<file path="config.mk">
export PLATFORM = ihp-sg13g2
export DESIGN_NAME = nrisc_mem_sequencer
export DESIGN_NICKNAME = d
export VERILOG_FILES = /design/src/rtl/nrisc_mem_sequencer.sv
export SDC_FILE = /design/constraint.sdc
export NUM_CORES = 1
export LEC_CHECK = 0
export BUFFER_PORTS_ARGS = -buffer_cell sg13g2_buf_2
export CORE_ASPECT_RATIO = 1.1
export CORE_UTILIZATION = 48
export DETAILED_ROUTE_END_ITERATION = 6
export MAX_ROUTING_LAYER = Metal4
export PLACE_DENSITY = 0.82
export SLEW_MARGIN = 20
export SYNTH_ARGS = -nofsm -noshare
export SYNTH_HDL_FRONTEND = slang
export SYNTH_SLANG_ARGS = --single-unit
</file>
<file path="constraint.sdc">
create_clock -name clock -period 1.6 [get_ports clock]
set_clock_uncertainty 0.05 [all_clocks]
set_input_delay 0.08 -clock clock [delete_from_list [all_inputs] [get_ports clock]]
set_output_delay 0.08 -clock clock [all_outputs]
set_load 0.1 [all_outputs]
</file>
<file path="src/rtl/nrisc_mem_sequencer.sv">
// Multicycle sequencer putting the nRisc core and a boot/debug loader on one
// single-port synchronous RAM: fetch, optional data access, then a commit pulse.
module nrisc_mem_sequencer #(
  parameter logic [7:0] DATA_BASE = 8'h80
) (
  input  logic        clock,
  input  logic        reset,
  input  logic        run,
  input  logic [7:0]  cpu_pc,
  input  logic [7:0]  cpu_endereco,
  input  logic [7:0]  cpu_dado_escrita,
  input  logic        cpu_ler,
  input  logic        cpu_escrever,
  output logic [7:0]  cpu_instr,
  output logic [7:0]  cpu_dado_lido,
  output logic        cpu_step,
  input  logic        ldr_req,
  input  logic        ldr_we,
  input  logic [7:0]  ldr_addr,
  input  logic [7:0]  ldr_wdata,
  output logic        ldr_gnt,
  output logic [7:0]  ldr_rdata,
  output logic        ldr_valid,
  output logic [7:0]  mem_addr,
  output logic [7:0]  mem_wdata,
  output logic        mem_we,
  output logic        mem_re,
  input  logic [7:0]  mem_rdata,
  output logic [15:0] instr_count,
  output logic        proto_err
);

  typedef enum logic [3:0] {
    S_IDLE,
    S_FETCH,
    S_FETCH_WAIT,
    S_DECODE,
    S_DATA_RD,
    S_DATA_RD_WAIT,
    S_DATA_WR,
    S_STEP,
    S_LDR,
    S_LDR_WAIT
  } state_t;

  state_t     state;
  logic [7:0] data_addr;

  // Core data addresses are relative to the data window; the sum wraps in 8 bits.
  assign data_addr = cpu_endereco + DATA_BASE;

  always_ff @(posedge clock or posedge reset) begin
    if (reset) begin
      state         <= S_IDLE;
      cpu_instr     <= '0;
      cpu_dado_lido <= '0;
      ldr_rdata     <= '0;
      ldr_valid     <= 1'b0;
      instr_count   <= '0;
      proto_err     <= 1'b0;
    end else begin
      ldr_valid <= 1'b0;
      unique case (state)
        S_IDLE: begin
          if (ldr_req)  state <= S_LDR;
          else if (run) state <= S_FETCH;
        end
        S_FETCH: state <= S_FETCH_WAIT;
        S_FETCH_WAIT: begin
          cpu_instr <= mem_rdata;
          state     <= S_DECODE;
        end
        S_DECODE: begin
          if (cpu_ler) begin
            if (cpu_escrever) proto_err <= 1'b1;
            state <= S_DATA_RD;
          end else if (cpu_escrever) begin
            state <= S_DATA_WR;
          end else begin
            state <= S_STEP;
          end
        end
        S_DATA_RD: state <= S_DATA_RD_WAIT;
        S_DATA_RD_WAIT: begin
          cpu_dado_lido <= mem_rdata;
          state         <= S_STEP;
        end
        S_DATA_WR: state <= S_STEP;
        S_STEP: begin
          instr_count <= instr_count + 16'd1;
          if (ldr_req)  state <= S_LDR;
          else if (run) state <= S_FETCH;
          else          state <= S_IDLE;
        end
        S_LDR: state <= ldr_we ? S_IDLE : S_LDR_WAIT;
        S_LDR_WAIT: begin
          // Valid pulse is registered alongside ldr_rdata so the two line up.
          ldr_rdata <= mem_rdata;
          ldr_valid <= 1'b1;
          state     <= S_IDLE;
        end
        default: state <= S_IDLE;
      endcase
    end
  end

  always_comb begin
    mem_addr  = '0;
    mem_wdata = '0;
    mem_we    = 1'b0;
    mem_re    = 1'b0;
    cpu_step  = 1'b0;
    ldr_gnt   = 1'b0;
    unique case (state)
      S_FETCH: begin
        mem_addr = cpu_pc;
        mem_re   = 1'b1;
      end
      S_DATA_RD: begin
        mem_addr = data_addr;
        mem_re   = 1'b1;
      end
      S_DATA_WR: begin
        mem_addr  = data_addr;
        mem_wdata = cpu_dado_escrita;
        mem_we    = 1'b1;
      end
      S_STEP: cpu_step = 1'b1;
      S_LDR: begin
        ldr_gnt   = 1'b1;
        mem_addr  = ldr_addr;
        mem_wdata = ldr_wdata;
        mem_we    = ldr_we;
        mem_re    = ~ldr_we;
      end
      default: ;
    endcase
  end

endmodule

</file>
<file path="ihp-sg13g2_excerpts/config.mk">
# From ihp-sg13g2/config.mk (excerpt)
# The design's config.mk overrides what is set with ?=.
export DONT_USE_CELLS += \
sg13g2_lgcp_1 \
sg13g2_sighold \
sg13g2_slgcp_1 \
sg13g2_dfrbp_2
export CORE_MARGIN ?= 17.5
export PLACE_DENSITY ?= 0.65
export MIN_ROUTING_LAYER    ?= Metal2
export MAX_ROUTING_LAYER    ?= Metal5
</file>
<file path="ihp-sg13g2_excerpts/tech.lef">
# From ihp-sg13g2/lef/sg13g2_tech.lef (excerpt)
LAYER Metal2
  TYPE ROUTING ;
  DIRECTION VERTICAL ;
  PITCH 0.48 ;
  WIDTH 0.20 ;
END Metal2
LAYER Metal3
  TYPE ROUTING ;
  DIRECTION HORIZONTAL ;
  PITCH 0.42 ;
  WIDTH 0.20 ;
END Metal3
LAYER Metal4
  TYPE ROUTING ;
  DIRECTION VERTICAL ;
  PITCH 0.48 ;
  WIDTH 0.20 ;
END Metal4
LAYER Metal5
  TYPE ROUTING ;
  DIRECTION HORIZONTAL ;
  PITCH 0.42 ;
  WIDTH 0.20 ;
END Metal5
# From ihp-sg13g2/lef/sg13g2_stdcell.lef (excerpt)
SITE CoreSite
  CLASS CORE ;
  SIZE 0.48 BY 3.78 ;
END CoreSite
</file>
<file path="ihp-sg13g2_excerpts/setRC.tcl">
# From ihp-sg13g2/setRC.tcl (excerpt)
# kohm/um and pF/um, for estimates until the routed wires are extracted.
set_layer_rc -layer Metal2 -resistance 2.53519E-03 -capacitance 1.69121E-04
set_layer_rc -layer Metal3 -resistance 1.54329E-03 -capacitance 1.82832E-04
set_layer_rc -layer Metal4 -resistance 6.31424E-04 -capacitance 1.66454E-04
set_layer_rc -layer Metal5 -resistance 6.84051E-04 -capacitance 8.57431E-05
set_wire_rc -signal -resistance 2.07259E-03 -capacitance 1.73072E-04
set_wire_rc -clock -resistance 2.48603E-03 -capacitance 1.44812E-04
</file>
<file path="ihp-sg13g2_excerpts/cells.lib">
/* Parts of the Liberty data used for synthesis and timing (excerpt, values as in the source). It
   holds, for a selection of cell families, the type with the most instances after synthesis of the
   first run. Some cells of the worst setup path after synthesis of the first run are included.
   Delay tables are given for some arcs of that path. The other tables are samples, cut to their
   first index points. Other cells, attributes and tables are omitted. */
/* ihp-sg13g2/lib/sg13g2_stdcell_typ_1p20V_25C.lib */
library (sg13g2_stdcell_typ_1p20V_25C) {
  delay_model : table_lookup;
  capacitive_load_unit (1,pf);
  leakage_power_unit : "1pW";
  time_unit : "1ns";
  voltage_unit : "1V";
  input_threshold_pct_fall : 50;
  input_threshold_pct_rise : 50;
  nom_temperature : 25;
  nom_voltage : 1.2;
  output_threshold_pct_fall : 50;
  output_threshold_pct_rise : 50;
  slew_lower_threshold_pct_fall : 20;
  slew_lower_threshold_pct_rise : 20;
  slew_upper_threshold_pct_fall : 80;
  slew_upper_threshold_pct_rise : 80;
  operating_conditions (sg13g2_stdcell_typ_1p20V_25C) {
    process : 1;
    temperature : 25;
    voltage : 1.2;
  }
  lu_table_template (TIMING_DELAY_7x7ds1) {
    variable_1 : input_net_transition;
    variable_2 : total_output_net_capacitance;
  }
  power_lut_template (passive_POWER_7x1ds1) {
    variable_1 : input_transition_time;
  }
  cell (sg13g2_a22oi_1) {
    area : 10.8486;
    cell_leakage_power : 138.865;
    pin (Y) {
      direction : "output";
      function : "!((A1*A2)+(B1*B2))";
      max_capacitance : 0.3;
    }
    pin (A1) {
      direction : "input";
      capacitance : 0.00310361;
    }
    pin (A2) {
      direction : "input";
      capacitance : 0.00309569;
    }
    pin (B1) {
      direction : "input";
      capacitance : 0.00303787;
    }
    pin (B2) {
      direction : "input";
      capacitance : 0.00301539;
    }
  }
  cell (sg13g2_buf_16) {
    area : 45.36;
    pin (X) {
      direction : "output";
      function : "A";
      max_capacitance : 4.8;
      timing () {
        related_pin : "A";
        timing_sense : positive_unate;
        timing_type : combinational;
        cell_rise (TIMING_DELAY_7x7ds1) {
          index_1 ("0.0186, 0.0966, 0.174, 0.3294, 0.6408, 1.263, 2.5074");
          index_2 ("0.001, 0.3744, 0.624, 1.0368, 1.728, 2.88, 4.8");
          values ( \
            "0.0559696, 0.129942, 0.174003, 0.246122, 0.366899, 0.567565, 0.901839", \
            "0.09361, 0.168776, 0.212744, 0.284899, 0.405533, 0.606663, 0.940961", \
            "0.118026, 0.195208, 0.238981, 0.311206, 0.431669, 0.632459, 0.966917", \
            "0.153532, 0.234971, 0.278392, 0.350112, 0.470125, 0.670778, 1.00496", \
            "0.20233, 0.294003, 0.336776, 0.408536, 0.527923, 0.72739, 1.06152", \
            "0.267844, 0.375442, 0.419163, 0.490642, 0.60992, 0.808407, 1.14129", \
            "0.357741, 0.487835, 0.534002, 0.609052, 0.728364, 0.926306, 1.25873" \
          );
        }
      }
    }
    pin (A) {
      direction : "input";
      capacitance : 0.0170499;
    }
  }
  cell (sg13g2_dfrbpq_1) {
    area : 48.9888;
    cell_leakage_power : 510.516;
    pin (Q) {
      direction : "output";
      function : "IQ";
      max_capacitance : 0.3;
      timing () {
        related_pin : "CLK";
        timing_sense : non_unate;
        timing_type : rising_edge;
        cell_rise (TIMING_DELAY_7x7ds1) {
          index_1 ("0.0186, 0.0966, 0.174, 0.3294, 0.6408, 1.263, 2.5074");
          index_2 ("0.001, 0.0234, 0.039, 0.0648, 0.108, 0.18, 0.3");
          values ( \
            "0.156312, 0.221556, 0.264872, 0.336742, 0.456284, 0.655461, 0.98727", \
            "0.193883, 0.259702, 0.303134, 0.374646, 0.494267, 0.693571, 1.02603", \
            "0.219552, 0.28525, 0.328671, 0.400172, 0.519756, 0.718981, 1.05283", \
            "0.258003, 0.323679, 0.367198, 0.438686, 0.558207, 0.75734, 1.0894", \
            "0.313349, 0.378983, 0.422406, 0.494019, 0.613563, 0.812697, 1.14462", \
            "0.389671, 0.455303, 0.498808, 0.570266, 0.689911, 0.889149, 1.22102", \
            "0.492522, 0.55849, 0.601935, 0.673454, 0.793027, 0.992345, 1.32417" \
          );
        }
      }
    }
    pin (CLK) {
      direction : "input";
      capacitance : 0.00276968;
      internal_power () {
        rise_power (passive_POWER_7x1ds1) {
          index_1 ("0.0186, 0.0966, 0.174");
          values ( \
            "0.0110468, 0.0106605, 0.0106869" \
          );
        }
      }
    }
    pin (D) {
      direction : "input";
      capacitance : 0.00141962;
    }
    pin (RESET_B) {
      direction : "input";
      capacitance : 0.00508666;
    }
    ff (IQ,IQN) {
      clear : "RESET_B'";
      clocked_on : "CLK";
      next_state : "D";
    }
  }
  cell (sg13g2_inv_1) {
    area : 5.4432;
    cell_leakage_power : 63.0032;
    pin (Y) {
      direction : "output";
      function : "!(A)";
      max_capacitance : 0.3;
    }
    pin (A) {
      direction : "input";
      capacitance : 0.00286745;
    }
  }
  cell (sg13g2_mux2_1) {
    area : 18.144;
    cell_leakage_power : 246.339;
    pin (X) {
      direction : "output";
      function : "(!S*A0)+(S*A1)";
      max_capacitance : 0.3;
    }
    pin (A0) {
      direction : "input";
      capacitance : 0.00278055;
    }
    pin (A1) {
      direction : "input";
      capacitance : 0.00288461;
    }
    pin (S) {
      direction : "input";
      capacitance : 0.00505031;
    }
  }
  cell (sg13g2_o21ai_1) {
    area : 9.072;
    pin (Y) {
      direction : "output";
      function : "!((A1+A2)*B1)";
      max_capacitance : 0.3;
      timing () {
        related_pin : "A2";
        timing_sense : negative_unate;
        timing_type : combinational;
        cell_rise (TIMING_DELAY_7x7ds1) {
          index_1 ("0.0186, 0.0966, 0.174, 0.3294, 0.6408, 1.263, 2.5074");
          index_2 ("0.001, 0.0234, 0.039, 0.0648, 0.108, 0.18, 0.3");
          values ( \
            "0.0584838, 0.216364, 0.323736, 0.501108, 0.797254, 1.29094, 2.11355", \
            "0.0878974, 0.251992, 0.359716, 0.537206, 0.834034, 1.32767, 2.1505", \
            "0.108542, 0.286795, 0.394957, 0.572486, 0.869307, 1.3633, 2.186", \
            "0.138326, 0.351492, 0.466028, 0.646014, 0.942668, 1.43697, 2.25916", \
            "0.182284, 0.454787, 0.590403, 0.787454, 1.09313, 1.58775, 2.4096", \
            "0.246029, 0.602823, 0.773941, 1.01491, 1.36082, 1.8818, 2.7062", \
            "0.341258, 0.812032, 1.03885, 1.34698, 1.78162, 2.39048, 3.28783" \
          );
        }
      }
    }
    pin (A1) {
      direction : "input";
      capacitance : 0.00337155;
    }
    pin (A2) {
      direction : "input";
      capacitance : 0.0033406;
    }
    pin (B1) {
      direction : "input";
      capacitance : 0.00320963;
    }
  }
  cell (sg13g2_xnor2_1) {
    area : 14.5152;
    cell_leakage_power : 194.767;
    pin (Y) {
      direction : "output";
      function : "!(A^B)";
      max_capacitance : 0.3;
    }
    pin (A) {
      direction : "input";
      capacitance : 0.00562179;
    }
    pin (B) {
      direction : "input";
      capacitance : 0.00508831;
    }
  }
}
</file>
; ---- Cells and area after synthesis of the first run, for the excerpt's cell types
[synth_cells_by_type]
columns = lib_cell, n, total_area_um2
row1 = dfrbpq_1, 46, 2253.5
row2 = mux2_1, 24, 435.5
row3 = inv_1, 21, 114.3
row4 = a22oi_1, 17, 184.4
row5 = xnor2_1, 13, 188.7
row6 = o21ai_1, 11, 99.8
row7 = buf_16, 1, 45.4
row8 = other types (27), 66, 720.3
row9 = total, 199, 4041.8

; ---- Worst setup path after synthesis of the first run, arc by arc
; Ideal clock, no wire load.
[synth_launch]
path_type = flip-flop to output port
launch_clock_arrival_ns = 0.0000
[synth_path_arcs]
columns = lib_cell, arc, edge_in_out, in_slew_ns, output_load_pF, arc_delay_ns, t_out_ns
row1 = dfrbpq_1, CLK to Q, rise to rise, 0.0000, 0.0173, 0.1948, 0.1948
row2 = buf_16, A to X, rise to rise, 0.0798, 0.0336, 0.0921, 0.2869
row3 = nand2b_2, B to Y, rise to fall, 0.0251, 0.0254, 0.0842, 0.3711
row4 = nor2_1, B to Y, fall to rise, 0.0883, 0.0029, 0.0682, 0.4393
row5 = inv_1, A to Y, rise to fall, 0.0566, 0.0252, 0.0986, 0.5379
row6 = o21ai_1, A2 to Y, fall to rise, 0.0870, 0.1000, 0.7746, 1.3124
[synth_capture]
arrival_time_ns = 1.3124
required_time_ns = 1.4700
slack_ns = 0.1576

==> flow_summary_export.csv, run 1 <==
group,metric,value,unit
clock_tree,clk_pin_slew,50,ps
routing,detail-route-antenna-nets,0,
clock_tree,cts.htree.levels,3,
layout,area_growth,30.48,%
setup_path,crit_path_end_kind,"output port",
setup_path,worst-setup-path-type,"flip-flop to output port",
place,placed_cells,321,
floorplanning,row_count,25,
logic_synthesis,synth-seq-cells,46,
setup_path,cp.required,1470,ps
logic_synthesis,synthCells,199,
power,ir_worst_vdd,10180,uV
global_route,grt_pass1_vias,2057,
global_route,grt_start_max_net_pins,9,
layout,final_area,0.005274,sq mm
power,p_leak,217.0,nW
clock_tree,clock-sinks,46,
min_path,hp-class,"input pin to flip-flop",
power,p_per_area,1090,mW/mm^2
job,drv_cap,0,
floorplanning,n_tap_cell,0,
setup_path,rrSetupSlack,230,ps
global_route,grt_first_pass_wirelength,13.87,mm
setup_path,slowest_delay,240,ps
floorplanning,initial_core_util,49.24,%
power,p_total,5.748,mW
status,status,"complete, no violations",
layout,antenna_cells,0,
sta,maxSlewHeadroom,89.87,%
logic_synthesis,post_synth.cell_area_avg,20.31,sq um
clock_tree,cts_setup_buffers,0,
clock_tree,insertion_delay,220,ps
sta,rsz0062_at_grt,"no",
clock_tree,cts_tree,"built",
min_path,holdCritStartpoint,"mem_rdata[4]",
sta,worst_slack,130.3,ps
sta,post-route-period-util,91.85,%
floorplanning,dieArea,0.01608,sq mm
logic_synthesis,synth-seq-area-share,55.75,%
setup_path,r2r_cells,5,
setup_path,cp_max_fo,8,
routing,vias,1868,
min_path,hold_end,"ldr_rdata[4]",
routing,drt_iter0_drc,97,
sta,slew_violations,0,
clock_tree,cts_root_buffer,"buf_4",
layout,fin_nets,391,
layout,drive_above_1_share,41.07,%
logic_synthesis,syn_area,0.004042,sq mm
floorplanning,die_y,131.3,microns
routing,drt_wl_total,9.234,mm
sta,drv_fanout,0,
sta,timing.final.hold_violations,0,
logic_synthesis,synth_nets,254,
setup_path,worst_ep_arrival_time,1340,ps
sta,finalSetupViolations,0,
sta,tightest_slew,254.0,ps
place,place.port_buffers,116,
setup_path,slowest_stage,"buf_2",
place,globalplace.congestion,0.7916,
routing,avgRoutedWirePerCell,27.48,microns
routing,drt-vias-per-instance,5.560,
sta,layout_min_cycle_time,1470,ps
layout,final_cells,336,
clock_tree,cts.path.max_buffers,2,
sta,tns,0,ps
clock_tree,cts_buffers,9,
place,dp_hpwl,7.486,mm
logic_synthesis,yosys_warnings,1,
global_route,grt_usage,10.81,%
routing,drc,0,
floorplanning,die_w,122.5,microns
global_route,antenna_found_initial,0,
setup_path,crit_path_cell_trace,"nand2b_1 > nor2_2 > buf_1 > a22oi_1 > o21ai_1 > buf_2",
global_route,gr-total-overflow,0,
min_path,whs_path_depth,2,
place,postPlaceCellArea,0.005055,sq mm
setup_path,regToRegEndpoint,"instr_count[8]",
logic_synthesis,ys_types,34,
sta,fmax,680.4,MHz
setup_path,worstReg2RegStart,"instr_count[0]",
setup_path,start_kind,"flip-flop",
place,detailedPlace.worstSlack,232.4,ps
floorplanning,ioPinCount,117,
routing,firstDrtPassIters,4,
floorplanning,core,0.008210,sq mm
[routing by layer]
layer	up-vias	part of all wire [%]	global-route usage, %	wire length [microns]
Metal1	999	-	-	-
Metal2	854	49	17.83	4489
Metal3	15	51	13.63	4676
Metal4	0	0.74	0	68
Metal5	-	0	-	0
[worst max path at each step]
| stage | from | endpoint | slack (ps) | cells past startpoint |
|---|---|---|---|---|
| finish | state[2] | mem_addr[6] | 130 | 6 |
| floorplan | state[2] | mem_addr[0] | 160 | 5 |
| global placement | state[3] | instr_count[8] | 370 | 5 |
| CTS | state[1] | mem_wdata[0] | 120 | 7 |
| detailed placement | state[3] | instr_count[8] | 230 | 5 |
| global route | state[3] | mem_addr[6] | 30 | 6 |
[state kept, by name, summed over array words and instances (netlist names)]
name	flops
cpu_instr	8
instr_count	16
state	4
ldr_valid	1
cpu_dado_lido	8
ldr_rdata	8
proto_err	1
[critical path, delay by kind of cell, from the launching register on]
family          cells  cell delay [ps]
flops               1              220
simple gates        2              280
compound gates      2              170
buf+inv             2              440
[cells in the final DEF, fill, tap and decap left out, drive strengths merged]
master       Yosys  layout
a21o             1       1
a21oi            2       2
a221oi           1       1
a22oi           17      17
and2             1       1
and3             1       1
and4             2       2
buf              9     140
dfrbpq          46      46
dlygate4sd3      0       4
inv             21      23
mux2            24      24
nand2            7       7
nand2b           3       3
nand3            5       5
nand4            6       6
nor2             9       9
nor2b            2       2
nor3             5       5
nor4             2       2
o21ai           11      11
or2              4       4
or3              2       2
xnor2           13      13
xor2             5       5
[final cells by class]
cell class | instances | area, sq um
fill | 415 | 2936
clock inverter | 2 | 10.89
timing repair buffer | 135 | 1241
clock buffer | 9 | 130.6
sequential | 46 | 2253
inverter | 21 | 114.3
multi-input combinational | 123 | 1524
[power by group]
part / switching, mW / internal, mW
combinational: 2.33 / 0.710
sequential: 0.163 / 2.10
clock: 0.231 / 0.210
[Yosys cell counts]
| master | n | share of area [%] |
|---|---|---|
| buf_16 | 1 | 1.1 |
| inv_1 | 21 | 2.8 |
| buf_8 | 2 | 1.2 |
| nand2_2 | 1 | 0.27 |
| or3_1 | 2 | 0.63 |
| a21oi_1 | 2 | 0.45 |
| buf_4 | 1 | 0.36 |
| nand4_1 | 6 | 1.6 |
| a21o_1 | 1 | 0.31 |
| mux2_1 | 24 | 11 |
| nor4_1 | 1 | 0.27 |
| or2_1 | 2 | 0.45 |
| nor3_2 | 1 | 0.40 |
| or2_2 | 2 | 0.54 |
| nor3_1 | 4 | 0.90 |
| dfrbpq_1 | 46 | 56 |
| nand2_1 | 6 | 1.1 |
| nand2b_2 | 1 | 0.36 |
| buf_1 | 1 | 0.18 |
| o21ai_1 | 11 | 2.5 |
| and2_1 | 1 | 0.22 |
| buf_2 | 4 | 0.90 |
| nor2b_1 | 2 | 0.45 |
| and4_2 | 2 | 0.81 |
| nand3_1 | 5 | 1.1 |
| nand2b_1 | 2 | 0.45 |
| xor2_1 | 5 | 1.8 |
| nor2_2 | 3 | 0.81 |
| and3_1 | 1 | 0.31 |
| nor4_2 | 1 | 0.54 |
| a221oi_1 | 1 | 0.36 |
| xnor2_1 | 13 | 4.7 |
| nor2_1 | 6 | 1.1 |
| a22oi_1 | 17 | 4.6 |
[stage by stage]
step                hold WS, ps  utilization [%]
floorplan                 133.1                -
global placement          221.9            61.57
detailed placement        236.7            61.57
CTS                       1.028            63.29
global route              1.424            64.24
finish                    19.05            64.24
[kinds of logic (layout without fill, tap and decap cells)]
kind of cell,count (synthesis),in the layout,share of synthesized area (%)
muxes,24,24,10.77
and+or+nand+nor,49,49,12.30
DFF,46,46,55.75
buffers and inverters,30,167,6.554
xor gates and xnor gates,18,18,6.464
AOI/OAI and AO/OA,32,32,8.154
[timing repair]
action	in CTS	in global routing
gates resized for setup	0	3
endpoints found under the hold margin	0	7
hold buffers	0	4
endpoints found under the setup margin	0	8
(Power assumes the default switching activity.)
==> inputs of run 2 (changes only) <==
Settings changed: CTS_CLUSTER_DIAMETER from default to 30, CTS_CLUSTER_SIZE from default to 4, PLACE_DENSITY 0.82 to 0.92.
==> run 2 against run 1 <==
  * Worst setup slack got worse by 26 ps
  * Sequential share of layout area unchanged
  * Via count increased by 0.91%
  * Largest cell class unchanged
  * Count of clock-buffer cells in the layout unchanged
  * Global-route usage increased by 0.17 points
  * Flip-flop and latch count unchanged
  * Die area unchanged
==> flow_summary_export.csv, run 2 (synthesized netlist as in run 1, its figures left out) <==
group,metric,value,unit
status,status,"complete, no violations",
power,clockPowerShare,7.6,%
setup_path,cp.required,1470,ps
place,placed_cells,322,
place,postPlaceCellArea,0.005062,sq mm
global_route,grt_first_pass_wirelength,14.10,mm
routing,drt_wl_total,9.263,mm
place,place.port_buffers,116,
setup_path,worst_ep_arrival_time,1370,ps
layout,mostFrequentLayoutCells,"113 x buf_2, 46 x dfrbpq_1, 24 x mux2_1",
power,switching_share,47.38,%
sta,tightest_slew,264.9,ps
setup_path,cp_max_fo,8,
global_route,grt_pass1_vias,2049,
global_route,gr-total-overflow,0,
layout,largest_register_ffs,16,
floorplanning,ioPinCount,117,
sta,fmax,668.8,MHz
min_path,hp-class,"input pin to flip-flop",
job,drv_cap,0,
clock_tree,clock-sinks,46,
layout,antenna_cells,0,
layout,drive_above_1_share,40.77,%
routing,firstDrtPassIters,4,
power,seqPwrFrac,39.5,%
floorplanning,die_y,131.3,microns
place,dp_hpwl,7.622,mm
clock_tree,cts.htree.levels,3,
clock_tree,clk_pin_slew,50,ps
setup_path,worst-setup-path-type,"flip-flop to output port",
global_route,grt_start_max_net_pins,9,
layout,regMostFlops,"instr_count",
setup_path,crit_family,"buffers and inverters",
sta,post-route-period-util,93.45,%
power,p_per_area,1089,mW/mm^2
clock_tree,cts_tree,"built",
floorplanning,initial_core_util,49.24,%
floorplanning,core,0.008210,sq mm
routing,drt_iter0_drc,144,
floorplanning,n_tap_cell,0,
place,globalplace.congestion,0.7956,
floorplanning,row_count,25,
global_route,antenna_found_initial,0,
sta,slew_violations,0,
clock_tree,cts.path.max_buffers,2,
sta,maxSlewHeadroom,89.43,%
setup_path,slowest_stage,"buf_2",
sta,finalSetupViolations,0,
setup_path,crit_path_cell_trace,"buf_1 > or2_1 > nor2_2 > buf_1 > a22oi_1 > inv_1 > buf_2",
routing,avgRoutedWirePerCell,27.57,microns
routing,drc,0,
power,ir_worst_vdd,8180,uV
power,p_switching,2.722,mW
layout,final_cells,336,
floorplanning,dieArea,0.01608,sq mm
sta,timing.final.hold_violations,0,
sta,rsz0062_at_grt,"no",
power,p_leak,225.3,nW
layout,final_area,0.005274,sq mm
routing,vias,1885,
setup_path,crit_path_end_kind,"output port",
clock_tree,cts_root_buffer,"buf_4",
sta,tns,0,ps
power,p_int,3.023,mW
setup_path,start_kind,"flip-flop",
setup_path,path_buf_inv,4,
layout,layout_commonest_cell,"buf_2",
global_route,grt_usage,10.99,%
routing,drt-vias-per-instance,5.610,
power,comb_power_share,52.9,%
sta,holdWs,7.573,ps
layout,fin_nets,391,
layout,fill_cells,386,
layout,area_growth,30.48,%
clock_tree,cts_buffers,9,
clock_tree,insertion_delay,220,ps
setup_path,cpMostUsedCell,"buf_1",
setup_path,slowest_delay,210,ps
clock_tree,cts_setup_buffers,0,
floorplanning,die_w,122.5,microns
sta,layout_min_cycle_time,1495,ps
sta,drv_fanout,0,
routing,detail-route-antenna-nets,0,
## run 2: changes by cell type in the layout (fill, tap and decap cells not counted), sizes merged
| cell | previous run | this run |
|---|---|---|
| buf | 140 | 141 |
| dlygate4sd3 | 4 | 3 |
## run 2: worst paths after layout
check / start / end / slack (ps) / cells past startpoint
hold / removal: ldr_req / state[3] / 8 / 3
hold reg to reg: instr_count[15] / instr_count[15] / 230 / 1
setup reg to reg: instr_count[0] / instr_count[10] / 270 / 5
min in group asynchronous: reset / cpu_dado_lido[2] / 110 / 2
max in group asynchronous: reset / cpu_dado_lido[7] / 930 / 4
setup / recovery: state[1] / mem_wdata[7] / 100 / 7
## run 2: through the flow
step | util [%] | setup slack, ps | power, mW
floorplan | - | 157.6 | 4.772
global placement | 61.66 | 356.5 | 5.251
global route | 64.24 | 3.208 | 5.961
finish | 64.24 | 104.7 | 5.745
detailed placement | 61.66 | 303.3 | 5.318
CTS | 63.58 | 81.89 | 5.760
## run 2: worst min-delay path: stages
cell     delay (ps)
buf_2            80
nand3_1          50
o21ai_1          40
## run 2: power groups by stage
stage	Sequential, mW	Clock, mW	Combinational (mW)
2_1_floorplan	3.41	0	1.36
3_3_place_gp	2.26	0	2.99
3_5_place_dp	2.29	0	3.03
4_1_cts	2.27	0.453	3.04
5_1_grt	2.30	0.495	3.16
6_report	2.27	0.439	3.04
## run 2: timing repair
action / in CTS / in global routing
endpoints found under the setup margin: 0 / 4
hold buffers: 1 / 2
endpoints found under the hold margin: 1 / 2
gates resized for setup: 0 / 4
## run 2: layer usage
metal,track usage [%],wire length [microns]
Metal2,18.21,4465
Metal3,13.78,4678
Metal4,0,119
Metal5,-,0
## run 2: cell type report
cell class | count | area, sq um | area share [%]
clock inverter | 2 | 10.89 | 0.2064
clock buffer | 9 | 130.6 | 2.477
sequential | 46 | 2253 | 42.72
inverter | 21 | 114.3 | 2.167
timing repair buffer | 135 | 1241 | 23.53
multi-input combinational | 123 | 1524 | 28.90
==> inputs of run 3 (changes only) <==
Settings changed: RECOVER_POWER from default to 25.
==> run 3 against run 2 <==
  * First-iteration DRC count shrank 4.9%
  * Power about the same
  * Highest routed layer unchanged
  * Largest power group unchanged
  * Critical path depth is the same
  * Die area did not move
  * Worst setup slack lost 2.4 ps
  * Critical endpoint unchanged
  * Worst hold slack worse by 2.1 ps
  * Sequential power barely moved
  * Flip-flop and latch count did not move
==> flow_summary_export.csv, run 3 (synthesized netlist as in run 1, its figures left out) <==
group,metric,value,unit
status,status,"complete, no violations",
power,ir_worst_vdd,8180,uV
layout,fill_cells,387,
floorplanning,die_w,122.5,microns
routing,drt-vias-per-instance,5.646,
setup_path,rrSetupSlack,270,ps
min_path,whs_path_depth,3,
power,p_switching,2.724,mW
sta,drv_fanout,0,
global_route,grt_first_pass_wirelength,14.10,mm
layout,fin_nets,391,
routing,wl_metal2,4.465,mm
setup_path,worstReg2RegStart,"instr_count[0]",
routing,drc,0,
routing,firstDrtPassIters,4,
place,dp_hpwl,7.622,mm
job,drv_cap,0,
sta,tns,0,ps
global_route,antenna_found_initial,0,
sta,layout_min_cycle_time,1498,ps
setup_path,crit_path_end_kind,"output port",
layout,mostFrequentLayoutCells,"112 x buf_2, 46 x dfrbpq_1, 24 x mux2_1",
min_path,holdCritStartpoint,"ldr_req",
floorplanning,n_tap_cell,0,
sta,rsz0062_at_grt,"no",
sta,fmax,667.7,MHz
setup_path,cp_max_fo,8,
routing,vias,1897,
routing,avgRoutedWirePerCell,27.70,microns
layout,largest_register_ffs,16,
routing,wl_metal4,139,microns
clock_tree,clk_pin_slew,50,ps
sta,maxSlewHeadroom,89.31,%
sta,timing.final.hold_violations,0,
place,place.port_buffers,116,
setup_path,cp.required,1470,ps
power,comb_power_share,52.9,%
min_path,hold_end,"state[3]",
floorplanning,row_count,25,
power,seqPwrFrac,39.5,%
clock_tree,cts.htree.levels,3,
layout,area_growth,30.43,%
sta,finalSetupViolations,0,
clock_tree,cts_buffers,9,
clock_tree,cts_tree,"built",
clock_tree,cts_root_buffer,"buf_4",
global_route,grt_start_max_net_pins,9,
clock_tree,cts.path.max_buffers,2,
power,p_int,3.023,mW
power,clockPowerShare,7.7,%
floorplanning,core,0.008210,sq mm
sta,slew_violations,0,
routing,detail-route-antenna-nets,0,
sta,post-route-period-util,93.60,%
layout,antenna_cells,0,
setup_path,worst_ep_arrival_time,1370,ps
setup_path,r2r_cells,5,
global_route,grt_pass1_vias,2049,
layout,regMostFlops,"instr_count",
layout,drive_above_1_share,40.48,%
clock_tree,insertion_delay,230,ps
power,p_leak,225.2,nW
power,switching_share,47.40,%
global_route,grt_usage,10.99,%
routing,drt_iter0_drc,137,
layout,layout_commonest_cell,"buf_2",
power,p_per_area,1090,mW/mm^2
floorplanning,initial_core_util,49.24,%
floorplanning,ioPinCount,117,
floorplanning,dieArea,0.01608,sq mm
place,globalplace.congestion,0.7956,
power,p_total,5.747,mW
setup_path,regToRegEndpoint,"instr_count[10]",
clock_tree,cts_setup_buffers,0,
min_path,hp-class,"input pin to flip-flop",
floorplanning,die_y,131.3,microns
clock_tree,clock-sinks,46,
global_route,gr-total-overflow,0,
routing,dr_wl_metal3,4.702,mm
sta,tightest_slew,268.2,ps
setup_path,worst-setup-path-type,"flip-flop to output port",
routing,drt_wl_total,9.307,mm
setup_path,start_kind,"flip-flop",
## run 3: worst max path at each step
| stage | from | to | cells after the start |
|---|---|---|---|
| final | state[1] | mem_wdata[7] | 7 |
| after global routing | state[1] | mem_wdata[2] | 7 |
| after CTS | state[1] | mem_wdata[1] | 7 |
| after detailed placement | state[3] | instr_count[8] | 5 |
| after global placement | state[3] | instr_count[8] | 5 |
| after floorplan | state[2] | mem_addr[0] | 5 |
## run 3: power by group through the flow
stage	Sequential (mW)	Clock [mW]	Combinational (mW)
2_1_floorplan	3.41	0	1.36
3_3_place_gp	2.26	0	2.99
3_5_place_dp	2.29	0	3.03
4_1_cts	2.27	0.453	3.04
5_1_grt	2.30	0.495	3.16
6_report	2.27	0.440	3.04
## run 3: what timing repair did
action	4_1_cts	5_1_grt
endpoints found under the hold margin	1	2
setup endpoints to repair	0	4
resized for setup	0	4
hold buffers	1	2
## run 3: critical path, stage by stage, from the launching register on
cell and delay [ps]:
dfrbpq_1 190, buf_1 130, or2_1 150, nor2_2 120, buf_1 190, a22oi_1 110, inv_1 40, buf_2 210
## run 3: area by class of cell
| cell class | instances | area, sq um | share of cell area (%) |
|---|---|---|---|
| Clock buffer | 9 | 130.6 | 2.478 |
| Clock inverter | 2 | 10.89 | 0.2065 |
| Sequential cell | 46 | 2253 | 42.74 |
| Timing Repair Buffer | 135 | 1239 | 23.50 |
| Multi-Input combinational cell | 123 | 1524 | 28.91 |
| Inverter | 21 | 114.3 | 2.168 |
## run 3: metal layers
metal / part of all wire, % / GRT usage, % / vias to the layer above
Metal5: 0 / - / -
Metal4: 1.5 / 0 / 0
Metal3: 51 / 13.78 / 42
Metal2: 48 / 18.21 / 857
Metal1: - / - / 998
## run 3: stage by stage
step	instance area (sq um)	hold slack [ps]	utilization, %	setup WS (ps)	cells
2_1_floorplan	4042	133.1	-	157.6	199
3_3_place_gp	5062	219.3	61.66	356.5	322
3_5_place_dp	5062	221.6	61.66	303.3	322
4_1_cts	5220	1.296	63.58	81.89	334
5_1_grt	5273	1.838	64.22	3.208	336
6_report	5273	5.498	64.22	102.4	336
